$ cat src/rtl/jw_dispatcher_if.sv
// Signal bundle between the frame dispatcher, its iteration worker and the Avalon-MM write port.
// The master side is the dispatcher; the slave side is the environment (worker, memory, frame control).
interface jw_dispatcher_if;
    logic        frame_start;
    logic        frame_done;
    logic [9:0]  x;
    logic [9:0]  y;
    logic        JW_start;
    logic        JW_ready;
    logic        JW_done;
    logic [7:0]  pixel;
    logic        MC_busy;
    logic [31:0] avm_address;
    logic        avm_write;
    logic [31:0] avm_writedata;
    logic        avm_waitrequest;
    // Observation-only copy of the dispatcher state (0 IDLE, 1 ISSUE, 2 WAIT_CALC, 3 WRITE, 4 ADVANCE, 5 DONE).
    logic [2:0]  dbg_state;

    modport master (
        input  frame_start, JW_ready, JW_done, pixel, avm_waitrequest,
        output frame_done, x, y, JW_start, MC_busy, avm_address, avm_write, avm_writedata, dbg_state
    );

    modport slave (
        output frame_start, JW_ready, JW_done, pixel, avm_waitrequest,
        input  frame_done, x, y, JW_start, MC_busy, avm_address, avm_write, avm_writedata, dbg_state
    );
endinterface

$ cat src/rtl/jw_dispatcher.sv
// Raster-scan dispatcher: walks every pixel of a frame, launches the worker once per pixel and
// writes each 8-bit result to SDRAM as a 32-bit word at OFFSET + (y*H_RES + x)*BYTES_PER_PIXEL.
//
// Handshakes: JW_start may pulse only while JW_ready=1; JW_done is honoured only while waiting for
// a result; an Avalon write holds address/data with avm_write=1 until a cycle with avm_waitrequest=0.
module jw_dispatcher #(
    parameter int          H_RES           = 640,
    parameter int          V_RES           = 480,
    parameter logic [31:0] OFFSET          = 32'h08000000,
    parameter int          BYTES_PER_PIXEL = 4
) (
    input  logic           clk,
    input  logic           rst,
    jw_dispatcher_if.master bus
);

    typedef enum logic [2:0] {
        IDLE      = 3'd0,
        ISSUE     = 3'd1,
        WAIT_CALC = 3'd2,
        WRITE     = 3'd3,
        ADVANCE   = 3'd4,
        DONE      = 3'd5
    } state_t;

    state_t      state;
    state_t      state_next;
    logic [9:0]  x_q;
    logic [9:0]  y_q;
    logic [9:0]  x_next;
    logic [9:0]  y_next;
    logic [7:0]  pixel_q;
    logic        last_col;
    logic        last_row;
    logic [31:0] lin_index;

    assign last_col = (x_q == 10'(H_RES - 1));
    assign last_row = (y_q == 10'(V_RES - 1));

    // Address is derived from the held coordinates, so it is stable for the whole write
    // and falls back to OFFSET whenever reset clears x and y.
    assign lin_index         = 32'(y_q) * 32'(H_RES) + 32'(x_q);
    assign bus.avm_address   = OFFSET + lin_index * 32'(BYTES_PER_PIXEL);
    assign bus.avm_writedata = {24'h000000, pixel_q};
    assign bus.x             = x_q;
    assign bus.y             = y_q;
    assign bus.dbg_state     = state;

    always_ff @(posedge clk) begin
        if (rst) begin
            state   <= IDLE;
            x_q     <= 10'd0;
            y_q     <= 10'd0;
            pixel_q <= 8'd0;
        end else begin
            state <= state_next;
            x_q   <= x_next;
            y_q   <= y_next;
            if (state == WAIT_CALC && bus.JW_done) begin
                pixel_q <= bus.pixel;
            end
        end
    end

    always_comb begin
        state_next     = state;
        x_next         = x_q;
        y_next         = y_q;
        bus.JW_start   = 1'b0;
        bus.MC_busy    = 1'b0;
        bus.avm_write  = 1'b0;
        bus.frame_done = 1'b0;

        unique case (state)
            IDLE: begin
                if (bus.frame_start) begin
                    x_next     = 10'd0;
                    y_next     = 10'd0;
                    state_next = ISSUE;
                end
            end
            ISSUE: begin
                if (bus.JW_ready) begin
                    bus.JW_start = 1'b1;
                    state_next   = WAIT_CALC;
                end
            end
            WAIT_CALC: begin
                if (bus.JW_done) begin
                    state_next = WRITE;
                end
            end
            WRITE: begin
                bus.avm_write = 1'b1;
                bus.MC_busy   = 1'b1;
                if (!bus.avm_waitrequest) begin
                    state_next = ADVANCE;
                end
            end
            ADVANCE: begin
                // The final pixel keeps its coordinates; everything else steps in raster order.
                if (last_col && last_row) begin
                    state_next = DONE;
                end else begin
                    state_next = ISSUE;
                    if (last_col) begin
                        x_next = 10'd0;
                        y_next = y_q + 10'd1;
                    end else begin
                        x_next = x_q + 10'd1;
                    end
                end
            end
            DONE: begin
                bus.frame_done = 1'b1;
                state_next     = IDLE;
            end
            default: begin
                state_next = IDLE;
            end
        endcase
    end

endmodule

$ cat src/flat_wrapper.sv
// flat-port wrapper written by rule: the top's interface ports become plain ports
module jw_dispatcher_flat 
#(
    parameter int          H_RES           = 640,
    parameter int          V_RES           = 480,
    parameter logic [31:0] OFFSET          = 32'h08000000,
    parameter int          BYTES_PER_PIXEL = 4
)
  (clk, rst, bus_frame_start, bus_JW_ready, bus_JW_done, bus_pixel, bus_avm_waitrequest, bus_frame_done, bus_x, bus_y, bus_JW_start, bus_MC_busy, bus_avm_address, bus_avm_write, bus_avm_writedata, bus_dbg_state);
  jw_dispatcher_if bus_i ();
  input  logic clk;
  input  logic rst;
  input wire logic [$bits(bus_i.frame_start)-1:0] bus_frame_start;
  input wire logic [$bits(bus_i.JW_ready)-1:0] bus_JW_ready;
  input wire logic [$bits(bus_i.JW_done)-1:0] bus_JW_done;
  input wire logic [$bits(bus_i.pixel)-1:0] bus_pixel;
  input wire logic [$bits(bus_i.avm_waitrequest)-1:0] bus_avm_waitrequest;
  output wire logic [$bits(bus_i.frame_done)-1:0] bus_frame_done;
  output wire logic [$bits(bus_i.x)-1:0] bus_x;
  output wire logic [$bits(bus_i.y)-1:0] bus_y;
  output wire logic [$bits(bus_i.JW_start)-1:0] bus_JW_start;
  output wire logic [$bits(bus_i.MC_busy)-1:0] bus_MC_busy;
  output wire logic [$bits(bus_i.avm_address)-1:0] bus_avm_address;
  output wire logic [$bits(bus_i.avm_write)-1:0] bus_avm_write;
  output wire logic [$bits(bus_i.avm_writedata)-1:0] bus_avm_writedata;
  output wire logic [$bits(bus_i.dbg_state)-1:0] bus_dbg_state;
  assign bus_i.frame_start = bus_frame_start;
  assign bus_i.JW_ready = bus_JW_ready;
  assign bus_i.JW_done = bus_JW_done;
  assign bus_i.pixel = bus_pixel;
  assign bus_i.avm_waitrequest = bus_avm_waitrequest;
  assign bus_frame_done = bus_i.frame_done;
  assign bus_x = bus_i.x;
  assign bus_y = bus_i.y;
  assign bus_JW_start = bus_i.JW_start;
  assign bus_MC_busy = bus_i.MC_busy;
  assign bus_avm_address = bus_i.avm_address;
  assign bus_avm_write = bus_i.avm_write;
  assign bus_avm_writedata = bus_i.avm_writedata;
  assign bus_dbg_state = bus_i.dbg_state;
  jw_dispatcher #(.H_RES(H_RES), .V_RES(V_RES), .OFFSET(OFFSET), .BYTES_PER_PIXEL(BYTES_PER_PIXEL)) u_core (.clk(clk), .rst(rst), .bus(bus_i));
endmodule
$ cat config.mk
export PLATFORM = ihp-sg13g2
export DESIGN_NAME = jw_dispatcher_flat
export DESIGN_NICKNAME = d
export VERILOG_FILES = /design/src/rtl/jw_dispatcher_if.sv /design/src/rtl/jw_dispatcher.sv /design/src/flat_wrapper.sv
export SDC_FILE = /design/constraint.sdc
export NUM_CORES = 1
export LEC_CHECK = 0
export BUFFER_PORTS_ARGS = -buffer_cell sg13g2_buf_2
export CAP_MARGIN = 0
export CORE_MARGIN = 20
export CORE_UTILIZATION = 53
export CTS_CLUSTER_DIAMETER = 100
export DETAILED_ROUTE_END_ITERATION = 10
export HOLD_SLACK_MARGIN = 0.02
export PLACE_DENSITY = 0.89
export REMOVE_ABC_BUFFERS = 1
export SLEW_MARGIN = 20
export SYNTH_ARGS = -nofsm -noshare
export SYNTH_HDL_FRONTEND = slang
export SYNTH_SLANG_ARGS = --single-unit
export TNS_END_PERCENT = 5
$ cat constraint.sdc
create_clock -name clk -period 2.1 [get_ports clk]
set_clock_uncertainty 0.2 [all_clocks]
set_input_delay 0 -clock clk [delete_from_list [all_inputs] [get_ports clk]]
set_output_delay 0 -clock clk [all_outputs]
set_load 0.01 [all_outputs]
### Yosys cells after proc, flatten, opt, wreduce, memory -nomap -nowiden

Cells that the tools add are included.

| cells by class | value |
|---|---|
| add/subtract/negate cells | 4 |
| $mul | 1 |
| eq/ne operators | 13 |
| mux-type cells | 17 |
| reduce and logical (&&, ||, !) cells | 7 |

Operator list:

| operator | number |
|---|---|
| 10-bit 2-to-1 mux | 5 |
| 10-bit case mux with 2 select lines | 2 |
| 28-bit by 32-bit adder with 32-bit output, first input constant | 1 |
| 20-bit by 10-bit adder with 21-bit output | 1 |
| 10-bit by 1-bit adder with 10-bit output, second input constant | 2 |
| 3-bit 2-to-1 mux | 5 |
| 3-bit case mux with 5 select lines | 1 |
| 10-bit by 3-bit multiplier with 13-bit output, second input constant | 1 |
| 10-bit == test, second input constant | 1 |
| 10-bit by 9-bit == test with 1-bit output, second input constant | 1 |
| 2-bit inequality test, second input constant | 5 |
| 4-bit AND reduction | 2 |
| 3-bit by 2-bit == test with 1-bit output, second input constant | 2 |
| 3-bit == test, second input constant | 2 |
| 1-bit 2-to-1 mux | 4 |
| 3-bit by 1-bit == test with 1-bit output, second input constant | 1 |
| 3-bit zero test | 1 |
| 3-bit AND reduction | 1 |
| 1-bit logical AND | 2 |
| 2-bit by 1-bit inequality test with 1-bit output, second input constant | 1 |
| 2-bit nonzero test | 1 |

| storage, ports and cells | value |
|---|---|
| flip-flop bits (word level) | 31 |
| bits of input ports | 14 |
| word-level logic and storage cells | 46 |

### Depth between registers and ports, before layout

Gate-level depths: netlist of the first run.

| depth | value |
|---|---|
| word-level depth | 4 |
| mapped depth | 11 |
| depth with buffers taken out | 8 |

### Worst setup path after synthesis of the first run

No wires, ideal clock.

| timing path | value |
|---|---|
| path kind | reg-to-reg |
| from | reg u_core.x_q[0] (netlist: u_core.bus.x[0]) |
| to | reg u_core.x_q[5] (netlist: u_core.bus.x[5]) |
| arrival | 1.440 ns |
| data required time | 1.774 ns |
| path slack | 0.334 ns |
| cell stages (with the launch flop) | 9 |
| buffers on the path | 2 |
| path through | dfrbpq_1 -> and3_1 -> and4_1 -> buf_1 -> nand4_1 -> o21ai_1 -> buf_1 -> o21ai_1 -> a21oi_1 |

| on the way | value |
|---|---|
| longest elaborated chain between the ends | 4 |
| elaborated cells between the ends (all ways) | 8 |

Ends and longest elaborated chain:

| what | RTL line | RTL |
|---|---|---|
| start, declared | jw_dispatcher.sv:28 | `logic [9:0] x_q;` |
| start signal, assigned | jw_dispatcher.sv:57 | `x_q <= x_next;` |
| 10-bit by 1-bit adder with 10-bit output / 10-bit == test (equally long branches) | jw_dispatcher.sv:110, jw_dispatcher.sv:37 |  |
| 10-bit 2-to-1 mux / 1-bit logical AND (equally long branches) | jw_dispatcher.sv:106, jw_dispatcher.sv:102 |  |
| 10-bit 2-to-1 mux / 2-bit inequality test (equally long branches) | n/a |  |
| 10-bit case mux with 2 select lines / 3-bit AND reduction (equally long branches) | n/a |  |

Parallel ways exist; a longest one is shown, timed or not. The select of a mux whose other input is x is not followed.
A chain may end at the register's enable or synchronous reset.

### Worst setup path in the final report of the first run

| timing path | value |
|---|---|
| from | reg u_core.y_q[3] (netlist: u_core.bus.y[3]) |
| to | out bus_avm_address[20] |

| on the way | value |
|---|---|
| longest elaborated chain between the ends | 3 |

Ends and longest elaborated chain:

| what | RTL line | RTL |
|---|---|---|
| start, declared | jw_dispatcher.sv:29 | `logic [9:0] y_q;` |
| start signal, assigned | jw_dispatcher.sv:58 | `y_q <= y_next;` |
| 10-bit by 3-bit multiplier with 13-bit output | jw_dispatcher.sv:42 | `assign lin_index = 32'(y_q) * 32'(H_RES) + 32'(x_q);` |
| 20-bit by 10-bit adder with 21-bit output | jw_dispatcher.sv:42 |  |
| 28-bit by 32-bit adder with 32-bit output | jw_dispatcher.sv:43 | `assign bus.avm_address = OFFSET + lin_index * 32'(BYTES_PER_PIXEL);` |
| end, declared | flat_wrapper.sv:23 | `output wire logic [$bits(bus_i.avm_address)-1:0] bus_avm_address;` |

No other way between the ends.

==> results of run 1 <==
==> per-layer routing <==
metal   wire length (um)  part of all wire
Metal5                 1          0.000076
Metal4               793             0.060
Metal3              5200              0.40
Metal2              7120              0.54
==> power by group <==
part	switching, mW	internal, mW
Combinational	0.110	0.0883
Clock	0.141	0.158
Sequential	0.00965	0.818
Total	0.261	1.06
==> path summary, 6_finish.rpt <==
path	from	endpoint	slack (ns)
setup / recovery	u_core.bus.y[3]	bus_avm_address[20]	-0.03
setup reg to reg	u_core.bus.dbg_state[0]	u_core.pixel_q[2]	0.09
hold reg to reg	u_core.bus.y[9]	u_core.bus.y[9]	0.13
hold / removal	rst	u_core.bus.x[3]	0.12
==> worst reg2reg max path, delay by kind of cell (launching register included) <==
family                 cells  stage delay (ns)
AND/OR/NAND/NOR            2             0.34
flip-flops                 1             0.20
buffers and inverters      4             1.06
AO/OA/AOI/OAI              1             0.08
==> state kept, by name, summed over array words and instances, names as in the netlist <==
signal / count
u_core.bus.x: 10
u_core.bus.y: 10
u_core.pixel_q: 8
u_core.bus.dbg_state: 3
==> cells in the final DEF, fill, tap and decap left out, types with 13 or more instances in the layout <==
master	synthesis	routed
sg13g2_a21oi_1	41	40
sg13g2_buf_1	66	44
sg13g2_buf_2	6	77
sg13g2_buf_4	0	13
sg13g2_dfrbpq_1	31	28
sg13g2_dlygate4sd3_1	0	31
sg13g2_inv_1	16	17
sg13g2_nand2_1	39	39
sg13g2_nand3_1	18	18
sg13g2_nor2_1	31	31
sg13g2_nor3_1	13	13
sg13g2_o21ai_1	37	37
sg13g2_tiehi	1	32
sg13g2_tielo	1	35
sg13g2_xnor2_1	19	19
==> layout make-up <==
cell class,count,area (um2)
Sequential cell,31,1520
Inverter,16,87.1
Fill cell,442,2490
Timing Repair Buffer,156,1580
Tie cell,67,486
Clock inverter,1,5.44
Clock buffer,9,131
Multi-Input combinational cell,288,2860
==> metrics by stage <==
step | power, mW | instances
2_1_floorplan | 0.917 | 402
3_3_place_gp | 0.968 | 514
3_5_place_dp | 0.973 | 514
4_1_cts | 1.31 | 557
5_1_grt | 1.37 | 568
6_report | 1.33 | 568
==> cell families after synthesis <==
group / count (synthesis)
buffers and inverters: 89
and+or+nand+nor: 165
other: 2
AOI/OAI and AO/OA: 93
muxes: 3
DFF: 31
xor gates and xnor gates: 27
==> timing repair <==
action	in CTS	in global routing
gates resized for setup	2	18
endpoints found under the hold margin	27	0
pin swaps	3	18
setup buffers	2	11
setup endpoints to repair	4	12
hold buffers	31	0
==> impl_metrics.sql, run 1 <==
INSERT INTO impl_metrics (metric_group, metric, value, unit) VALUES
('placed_design', 'post-place-ws', '0.161', 'ns'),
('yosys', 'synth_xor_area_frac', '0.0778', ''),
('worst_setup_path', 'crit_path_max_fanout', '7', ''),
('grt', 'grt_util_metal3', '0.121', ''),
('detailed_routing', 'ant_nets', '0', ''),
('outcome', 'failing_checks', 'setup timing', ''),
('outcome', 'outcome', 'finished with violations', ''),
('worst_setup_path', 'r2r.worst_path.cells', '7', ''),
('detailed_routing', 'vias', '3256', ''),
('sta', 'pins_over_their_fanout_limit', '0', ''),
('floorplan', 'fp.dieArea', '0.0189', 'mm2'),
('sta', 'fmax', '469', 'MHz'),
('grt', 'grt_start_max_net_pins', '9', ''),
('worst_setup_path', 'cp-start-kind', 'flip-flop', ''),
('yosys', 'syn_area_per_cell', '12.3', 'um2'),
('grt', 'gr-total-overflow', '0', ''),
('cts', 'htree_num_levels', '3', ''),
('detailed_routing', 'viasPerCell', '5.73', ''),
('sta', 'hold_ws', '0.118', 'ns'),
('power_and_ir_drop', 'p_leak', '196', 'nW'),
('detailed_routing', 'drtIter0Drc', '278', ''),
('final_layout', 'area_growth', '32.4', '%'),
('yosys', 'synth_simple_gate_area_frac', '0.296', ''),
('sta', 'hold_violation_total_from_the_final_report', '0', ''),
('yosys', 'synth_comb_area_leader', 'simple AND/OR/NAND/NOR gates', ''),
('worst_setup_path', 'cell_type_of_the_slowest_stage_on_the_worst_timing_path', 'sg13g2_a221oi_1', ''),
('cts', 'tritoncts.num_buffers', '9', ''),
('yosys', 'postSynthCellCount', '410', ''),
('grt', 'grt_most_used_layer', 'Metal2', ''),
('floorplan', 'core-area', '0.00916', 'mm2'),
('grt', 'grt_pass1_wl', '19900', 'um'),
('worst_setup_path', 'worstPathArrival', '1.93', 'ns'),
('run', 'timing.max_cap.violations', '0', ''),
('worst_hold_path', 'timing.hold.worst_path_depth', '3', ''),
('final_layout', 'diodes', '0', ''),
('grt', 'grt_pass1_vias', '3008', ''),
('floorplan', 'die_y', '138', 'um'),
('cts', 'root_buffer_selected_by_cts', 'sg13g2_buf_4', ''),
('placed_design', 'port_buffers', '68', ''),
('placed_design', 'placedInstanceArea', '0.00587', 'mm2'),
('final_layout', 'fin_util', '0.728', ''),
('cts', 'clkTransAtPathRegs', '0.04', 'ns'),
('placed_design', 'dp_hpwl', '9040', 'um'),
('floorplan', 'boundaryPins', '105', ''),
('yosys', 'synth_common_cells', '66 x sg13g2_buf_1, 41 x sg13g2_a21oi_1, 39 x sg13g2_nand2_1', ''),
('sta', 'rsz0062_at_grt', 'yes', ''),
('sta', 'slew_headroom', '0.872', ''),
('grt', 'global_route.usage.metal2', '0.259', ''),
('sta', 'report.final.setup_viol', '2', ''),
('sta', 'fin_ws', '-0.0312', 'ns'),
('final_layout', 'drive_gt1_frac', '0.174', ''),
('detailed_routing', 'drc', '0', ''),
('grt', 'metal4_usage', '0.00466', ''),
('yosys', 'ys_top_cells_by_area', 'sg13g2_dfrbpq_1 30%, sg13g2_buf_1 9.5%, sg13g2_a21oi_1 7.4%', ''),
('yosys', 'yosys.area.top_type', 'sg13g2_dfrbpq_1', ''),
('worst_setup_path', 'crit_buf_inv', '2', ''),
('yosys', 'synth-seq-cells', '31', ''),
('worst_setup_path', 'sequence_of_cells_on_the_critical_path', 'buf_4 -> o21ai_1 -> a221oi_1 -> a221oi_1 -> a221oi_1 -> o21ai_1 -> a221oi_1 -> xnor2_1 -> buf_2', ''),
('floorplan', 'floorplan.tapcells', '0', ''),
('sta', 'worst_slew_pin_slew', '0.321', 'ns'),
('floorplan', 'fp.dieW', '138', 'um'),
('final_layout', 'fin_nets', '583', ''),
('detailed_routing', 'drt_wl_total', '13100', 'um'),
('worst_setup_path', 'critical_path.top_delay_family', 'compound AO/OA/AOI/OAI gates', ''),
('sta', 'fin_crit', '2.13', 'ns'),
('worst_hold_path', 'holdCritPathClass', 'input pin to flip-flop', ''),
('worst_setup_path', 'critPathCaptureType', 'primary output', ''),
('worst_setup_path', 'crit_cells', '9', ''),
('placed_design', 'place.gp.congestion', '0.545', ''),
('floorplan', 'num_rows', '25', ''),
('cts', 'tritoncts', 'built', '');
(Power assumes the default switching activity.)
==> run 2, diff against run 1 <==
ABC_AREA = 1   (was default)
CTS_BUF_LIST = sg13g2_buf_8   (was default)
PLACE_DENSITY = 0.91   (was 0.89)
==> impl_metrics.sql, run 2 <==
INSERT INTO impl_metrics (metric_group, metric, value, unit) VALUES
('grt', 'gr-total-overflow', '0', ''),
('worst_setup_path', 'cell_type_of_the_slowest_stage_on_the_worst_timing_path', 'sg13g2_dfrbpq_1', ''),
('detailed_routing', 'viasPerCell', '4.97', ''),
('worst_setup_path', 'crit_path_end', 'bus_avm_address[20]', ''),
('outcome', 'outcome', 'complete, no violations', ''),
('sta', 'rsz0062_at_grt', 'no', ''),
('sta', 'fmax', '530', 'MHz'),
('detailed_routing', 'route.detailed.wl_per_inst', '20.3', 'um'),
('worst_setup_path', 'startpoint', 'u_core.bus.y[4]', ''),
('sta', 'slew_violations', '0', ''),
('yosys', 'post_synth_num_cell_types', '28', ''),
('sta', 'final.period_utilization', '0.898', ''),
('detailed_routing', 'ant_nets', '0', ''),
('detailed_routing', 'metal4_wirelength', '123', 'um'),
('worst_setup_path', 'cp_data_required_time', '1.90', 'ns'),
('cts', 'tritoncts.num_buffers', '9', ''),
('cts', 'htree_num_levels', '3', ''),
('detailed_routing', 'metal2_length', '6130', 'um'),
('yosys', 'syn_area', '0.00463', 'mm2'),
('cts', 'clkTransAtPathRegs', '0.02', 'ns'),
('yosys', 'synthFlopType', 'sg13g2_dfrbpq_1', ''),
('grt', 'grt_start_max_net_pins', '9', ''),
('worst_setup_path', 'worstPathArrival', '1.69', 'ns'),
('yosys', 'syn_area_per_cell', '12.2', 'um2'),
('final_layout', 'fin_nets', '514', ''),
('final_layout', 'commonest_cells_after_routing_fill_and_taps_aside', '68 x sg13g2_buf_2, 48 x sg13g2_inv_1, 45 x sg13g2_nand2_1, 37 x sg13g2_nor2_1, 35 x sg13g2_tielo', ''),
('yosys', 'postSynthCellCount', '380', ''),
('yosys', 'yosys.area.top_type', 'sg13g2_dfrbpq_1', ''),
('worst_setup_path', 'r2r_end', 'u_core.pixel_q[4]', ''),
('floorplan', 'num_rows', '24', ''),
('worst_setup_path', 'timing.setup.critical_path_class', 'flip-flop to primary output', ''),
('cts', 'tritoncts', 'built', ''),
('worst_hold_path', 'holdCritPathClass', 'input pin to flip-flop', ''),
('worst_setup_path', 'crit_buf_inv', '2', ''),
('worst_setup_path', 'critPathCaptureType', 'primary output', ''),
('grt', 'grt_pass1_wl', '15500', 'um'),
('placed_design', 'dp_cells', '472', ''),
('detailed_routing', 'drtIter0Drc', '150', ''),
('floorplan', 'starting_density_of_the_core', '0.548', ''),
('floorplan', 'core-area', '0.00845', 'mm2'),
('grt', 'global_route.usage.total', '0.0780', ''),
('detailed_routing', 'detailroute.wirelength.metal3', '3870', 'um'),
('sta', 'fin_crit', '1.89', 'ns'),
('detailed_routing', 'drc', '0', ''),
('power_and_ir_drop', 'total_power', '2.06', 'mW'),
('worst_setup_path', 'critical_path.top_delay_family', 'simple AND/OR/NAND/NOR gates', ''),
('final_layout', 'diodes', '0', ''),
('worst_setup_path', 'critical_path.max_stage_delay', '0.23', 'ns'),
('sta', 'tns', '0', 'ns'),
('floorplan', 'fp.dieW', '133', 'um'),
('final_layout', 'area_growth', '25.2', '%'),
('sta', 'slew_headroom', '0.888', ''),
('placed_design', 'dp_hpwl', '8270', 'um'),
('detailed_routing', 'vias', '2481', ''),
('sta', 'worst_slew_pin_slew', '0.281', 'ns'),
('grt', 'grt_pass1_vias', '2482', ''),
('power_and_ir_drop', 'power.density', '356', 'mW/mm2'),
('worst_setup_path', 'sequence_of_cells_on_the_critical_path', 'buf_1 -> xnor2_1 -> nand2_1 -> nand2_2 -> nor2_2 -> nand3_1 -> nand2_2 -> nand3_1 -> nand2_2 -> nand2_2 -> nand2_1 -> nor2_2 -> nand2_1 -> nand2_1 -> buf_2', ''),
('final_layout', 'drive_gt1_frac', '0.198', ''),
('yosys', 'ys_top_cells_by_area', 'sg13g2_dfrbpq_1 33%, sg13g2_buf_1 7.4%, sg13g2_xnor2_1 7.2%', ''),
('cts', 'root_buffer_selected_by_cts', 'sg13g2_buf_8', ''),
('worst_setup_path', 'crit_cells', '15', ''),
('cts', 'numClockSinks', '31', ''),
('detailed_routing', 'number_of_iterations_in_the_first_detailed_routing_pass', '4', ''),
('sta', 'hold_ws', '0.0577', 'ns'),
('run', 'timing.max_cap.violations', '0', ''),
('sta', 'hold_violation_total_from_the_final_report', '0', ''),
('worst_setup_path', 'r2r_start', 'u_core.bus.dbg_state[0]', ''),
('cts', 'cts-root-to-sink-buffers', '2', ''),
('power_and_ir_drop', 'p_leak', '199', 'nW'),
('floorplan', 'die_y', '133', 'um'),
('placed_design', 'place.gp.congestion', '0.586', ''),
('power_and_ir_drop', 'worst_ir_drop_vdd', '9.04', 'mV'),
('floorplan', 'fp.dieArea', '0.0178', 'mm2'),
('yosys', 'synth-seq-cells', '31', ''),
('worst_setup_path', 'cp-start-kind', 'flip-flop', ''),
('placed_design', 'port_buffers', '68', ''),
('yosys', 'synth_seq_area_share', '0.328', ''),
('final_layout', 'final_cell_count_no_fill', '499', ''),
('floorplan', 'floorplan.tapcells', '0', ''),
('final_layout', 'fin_util', '0.686', ''),
('detailed_routing', 'drt_wl_total', '10100', 'um'),
('sta', 'pins_over_their_fanout_limit', '0', ''),
('worst_setup_path', 'r2r.worst_path.cells', '6', ''),
('floorplan', 'boundaryPins', '105', ''),
('grt', 'grt_antenna_before_repair', '0', ''),
('final_layout', 'layout.cells.most_common', 'sg13g2_buf_2', ''),
('worst_setup_path', 'crit_path_max_fanout', '6', ''),
('sta', 'report.final.setup_viol', '0', ''),
('yosys', 'netlist.area_leader.share', '0.328', ''),
('yosys', 'synth-warning-count', '1', ''),
('cts', 'clkLatencyLatePin', '0.17', 'ns'),
('cts', 'post_cts.resized_instances', '0', ''),
('worst_setup_path', 'ff2ff_setup_slack', '0.27', 'ns'),
('yosys', 'synth_common_cells', '47 x sg13g2_buf_1, 47 x sg13g2_inv_1, 45 x sg13g2_nand2_1', '');
-- run 2: changes by cell type after synthesis, moves of 8 or more --
cell             before  now
sg13g2_inv_1         16   47
sg13g2_buf_1         66   47
sg13g2_o21ai_1       37   23
sg13g2_a21oi_1       41   29
sg13g2_nand2_2        0   12
sg13g2_and2_1        11    1
sg13g2_nor3_1        13   23
sg13g2_nor2b_1       13    4
sg13g2_a221oi_1       8    0
-- run 2: routing by layer --
metal | global-route usage | vias to the layer above | part of all wire
Metal5 | 0 | - | 0
Metal4 | 0 | 0 | 0.012
Metal3 | 0.104 | 28 | 0.38
Metal2 | 0.224 | 1096 | 0.61
Metal1 | - | 1357 | -
-- run 2: through the flow --
step                cell area, um2  setup slack (ns)
floorplan                     4600             0.560
CTS                           5800             0.205
detailed placement            5300             0.384
finish                        5800             0.214
global route                  5800            0.0242
global placement              5300             0.423
-- run 2: layout make-up --
class	instances	area [um2]
multi-input cells	245	2320
tie cells	67	486
repair buffers	97	982
flip-flops and latches	31	1520
clock buffers	9	212
inverters	49	270
clock inverters	1	5.44
fillers	429	2650
-- run 2: worst min path at each step --
stage | start | depth (start not counted) | slack [ns] | to
3_3_place_gp | rst | 2 | -0.01 | u_core.bus.y[0]
2_1_floorplan | rst | 1 | -0.14 | u_core.bus.y[0]
4_1_cts | bus_JW_done | 4 | 0.03 | u_core.pixel_q[7]
5_1_grt | bus_JW_done | 4 | 0.07 | u_core.pixel_q[7]
3_5_place_dp | rst | 2 | -0.01 | u_core.bus.y[0]
6_report | bus_JW_done | 4 | 0.06 | u_core.pixel_q[7]
-- run 2: kinds of logic after synthesis --
group,synth area share
flops,0.328
simple gates,0.285
buf+inv,0.167
compound gates,0.112
xor+xnor,0.103
other cells,0.00314
-- run 2: timing repair --
| action | in CTS | in global routing |
|---|---|---|
| setup buffers | 0 | 0 |
| hold buffers | 17 | 0 |
| endpoints found under the hold margin | 25 | 0 |
-- run 2: worst reg2reg max path, stage delays in order, from the launching register on --
cell                  delay, ns
sg13g2_dfrbpq_1            0.22
sg13g2_nor2_1              0.13
sg13g2_nand3_1             0.21
sg13g2_o21ai_1             0.12
sg13g2_dlygate4sd3_1       0.40
sg13g2_a21oi_1             0.04
sg13g2_dlygate4sd3_1       0.39
-- run 2: where the power goes --
| group | internal (mW) | switching, mW | total [mW] |
|---|---|---|---|
| logic | 0.269 | 0.347 | 0.616 |
| registers | 0.913 | 0.0592 | 0.973 |
| clock network | 0.315 | 0.161 | 0.476 |
| total | 1.50 | 0.568 | 2.06 |
==> run 3, diff against run 2 <==
REMOVE_ABC_BUFFERS = default   (was 1)
==> impl_metrics.sql, run 3 (synthesis gave the netlist of run 2 again) <==
INSERT INTO impl_metrics (metric_group, metric, value, unit) VALUES
('worst_hold_path', 'holdCritStartpoint', 'bus_JW_done', ''),
('grt', 'grt_antenna_before_repair', '0', ''),
('power_and_ir_drop', 'p_leak', '194', 'nW'),
('sta', 'slew_violations', '0', ''),
('grt', 'grt_pass1_wl', '15600', 'um'),
('final_layout', 'drive_gt1_frac', '0.202', ''),
('floorplan', 'die_y', '133', 'um'),
('floorplan', 'boundaryPins', '105', ''),
('detailed_routing', 'detailroute.wirelength.metal3', '3430', 'um'),
('worst_setup_path', 'cp_data_required_time', '1.95', 'ns'),
('cts', 'htree_num_levels', '3', ''),
('detailed_routing', 'viasPerCell', '4.91', ''),
('sta', 'hold_violation_total_from_the_final_report', '0', ''),
('grt', 'global_route.usage.total', '0.0796', ''),
('floorplan', 'num_rows', '24', ''),
('sta', 'worst_slew_pin_slew', '0.223', 'ns'),
('power_and_ir_drop', 'worst_ir_drop_vdd', '5.73', 'mV'),
('sta', 'report.final.setup_viol', '0', ''),
('cts', 'tritoncts.num_buffers', '9', ''),
('detailed_routing', 'drc', '0', ''),
('detailed_routing', 'metal2_length', '6450', 'um'),
('final_layout', 'fin_nets', '510', ''),
('cts', 'tritoncts', 'built', ''),
('sta', 'rsz0062_at_grt', 'no', ''),
('grt', 'gr-total-overflow', '0', ''),
('cts', 'clkTransAtPathRegs', '0.02', 'ns'),
('sta', 'fin_crit', '1.93', 'ns'),
('sta', 'pins_over_their_fanout_limit', '0', ''),
('worst_hold_path', 'holdCritPathClass', 'input pin to flip-flop', ''),
('final_layout', 'commonest_cells_after_routing_fill_and_taps_aside', '68 x sg13g2_buf_2, 48 x sg13g2_inv_1, 45 x sg13g2_nand2_1, 37 x sg13g2_nor2_1, 35 x sg13g2_tielo', ''),
('placed_design', 'place.gp.congestion', '0.559', ''),
('sta', 'final.period_utilization', '0.921', ''),
('detailed_routing', 'ant_nets', '0', ''),
('floorplan', 'core-area', '0.00845', 'mm2'),
('final_layout', 'diodes', '0', ''),
('worst_setup_path', 'critical_path.max_stage_delay', '0.40', 'ns'),
('grt', 'grt_pass1_vias', '2381', ''),
('worst_setup_path', 'cell_type_of_the_slowest_stage_on_the_worst_timing_path', 'sg13g2_dlygate4sd3_1', ''),
('worst_setup_path', 'r2r_start', 'u_core.bus.dbg_state[0]', ''),
('sta', 'fin_ws', '0.166', 'ns'),
('detailed_routing', 'vias', '2430', ''),
('floorplan', 'floorplan.tapcells', '0', ''),
('detailed_routing', 'drt_wl_total', '10200', 'um'),
('cts', 'clkLatencyLatePin', '0.17', 'ns'),
('worst_setup_path', 'crit_path_max_fanout', '6', ''),
('worst_setup_path', 'timing.setup.critical_path_class', 'flip-flop to flip-flop', ''),
('power_and_ir_drop', 'power.density', '360', 'mW/mm2'),
('worst_setup_path', 'cp-start-kind', 'flip-flop', ''),
('worst_setup_path', 'critPathCaptureType', 'flip-flop', ''),
('sta', 'slew_headroom', '0.911', ''),
('placed_design', 'port_buffers', '68', ''),
('run', 'timing.max_cap.violations', '0', ''),
('final_layout', 'layout.cells.most_common', 'sg13g2_buf_2', ''),
('outcome', 'outcome', 'complete, no violations', ''),
('sta', 'fmax', '517', 'MHz'),
('floorplan', 'fp.dieArea', '0.0178', 'mm2'),
('placed_design', 'post-place-ws', '0.365', 'ns'),
('final_layout', 'area_growth', '24.5', '%'),
('detailed_routing', 'route.detailed.wl_per_inst', '20.5', 'um'),
('detailed_routing', 'number_of_iterations_in_the_first_detailed_routing_pass', '4', ''),
('worst_setup_path', 'sequence_of_cells_on_the_critical_path', 'inv_1 -> nor3_2 -> nand2_1 -> o21ai_1 -> dlygate4sd3_1 -> nor2_1 -> dlygate4sd3_1 -> inv_1 -> nor3_1 -> nor2_1', ''),
('cts', 'numClockSinks', '31', ''),
('detailed_routing', 'drtIter0Drc', '140', ''),
('placed_design', 'dp_hpwl', '8140', 'um'),
('detailed_routing', 'metal4_wirelength', '278', 'um'),
('floorplan', 'fp.dieW', '133', 'um'),
('cts', 'cts-root-to-sink-buffers', '2', ''),
('worst_setup_path', 'worstPathArrival', '1.78', 'ns'),
('floorplan', 'starting_density_of_the_core', '0.548', ''),
('worst_setup_path', 'startpoint', 'u_core.bus.dbg_state[0]', ''),
('grt', 'grt_start_max_net_pins', '9', ''),
('cts', 'root_buffer_selected_by_cts', 'sg13g2_buf_8', ''),
('sta', 'tns', '0', 'ns');
==> run 3: changes by cell type in the layout (fill, tap and decap cells not counted) <==
cell	delta
sg13g2_nor3_1	-1
sg13g2_buf_1	-3
sg13g2_dlygate4sd3_1	-1
sg13g2_nor3_2	+1
==> run 3: critical path, delay by kind of cell (launching register included) <==
family | cells | cell delay (ns)
AO/OA/AOI/OAI | 1 | 0.05
buffers and inverters | 4 | 0.93
AND/OR/NAND/NOR | 5 | 0.39
flip-flops | 1 | 0.24
==> run 3: what timing repair did <==
action	in CTS	in global routing
setup buffers	0	0
endpoints found under the hold margin	26	0
setup endpoints to repair	0	2
gates resized for setup	0	1
hold buffers	16	0
==> run 3: stage by stage <==
stage	instance area (um2)	hold slack, ns	utilization	instances	power, mW
detailed placement	5280	-0.0209	0.625	469	1.54
global placement	5280	-0.0274	0.625	469	1.52
global route	5760	0.0609	0.682	495	2.19
floorplan	5100	-0.144	-	445	1.40
CTS	5760	0.0295	0.681	495	2.07
finish	5760	0.0400	0.682	495	2.07
==> run 3: per-layer routing <==
layer   part of all wire  vias up  track usage
Metal5                 0        -            0
Metal4             0.027        0            0
Metal3              0.34       48       0.0938
Metal2              0.64     1036        0.245
Metal1                 -     1346            -
==> run 3: final timing paths <==
check	end	slack, ns	cells past startpoint
max	u_core.bus.dbg_state[0]	0.17	10
max reg2reg	u_core.bus.dbg_state[0]	0.17	10
min	u_core.pixel_q[2]	0.04	4
min reg2reg	u_core.pixel_q[6]	0.09	2
==> run 3: area by class of cell <==
type	count	area, um2
clock inverter	1	5.44
sequential	31	1520
fill	463	2680
tie	67	486
inverter	49	270
multi-input combinational	245	2330
timing repair buffer	93	943
clock buffer	9	212
==> run 3: power by group <==
group	switching [mW]	internal, mW
registers	0.0682	0.914
logic	0.347	0.274
clock network	0.157	0.315
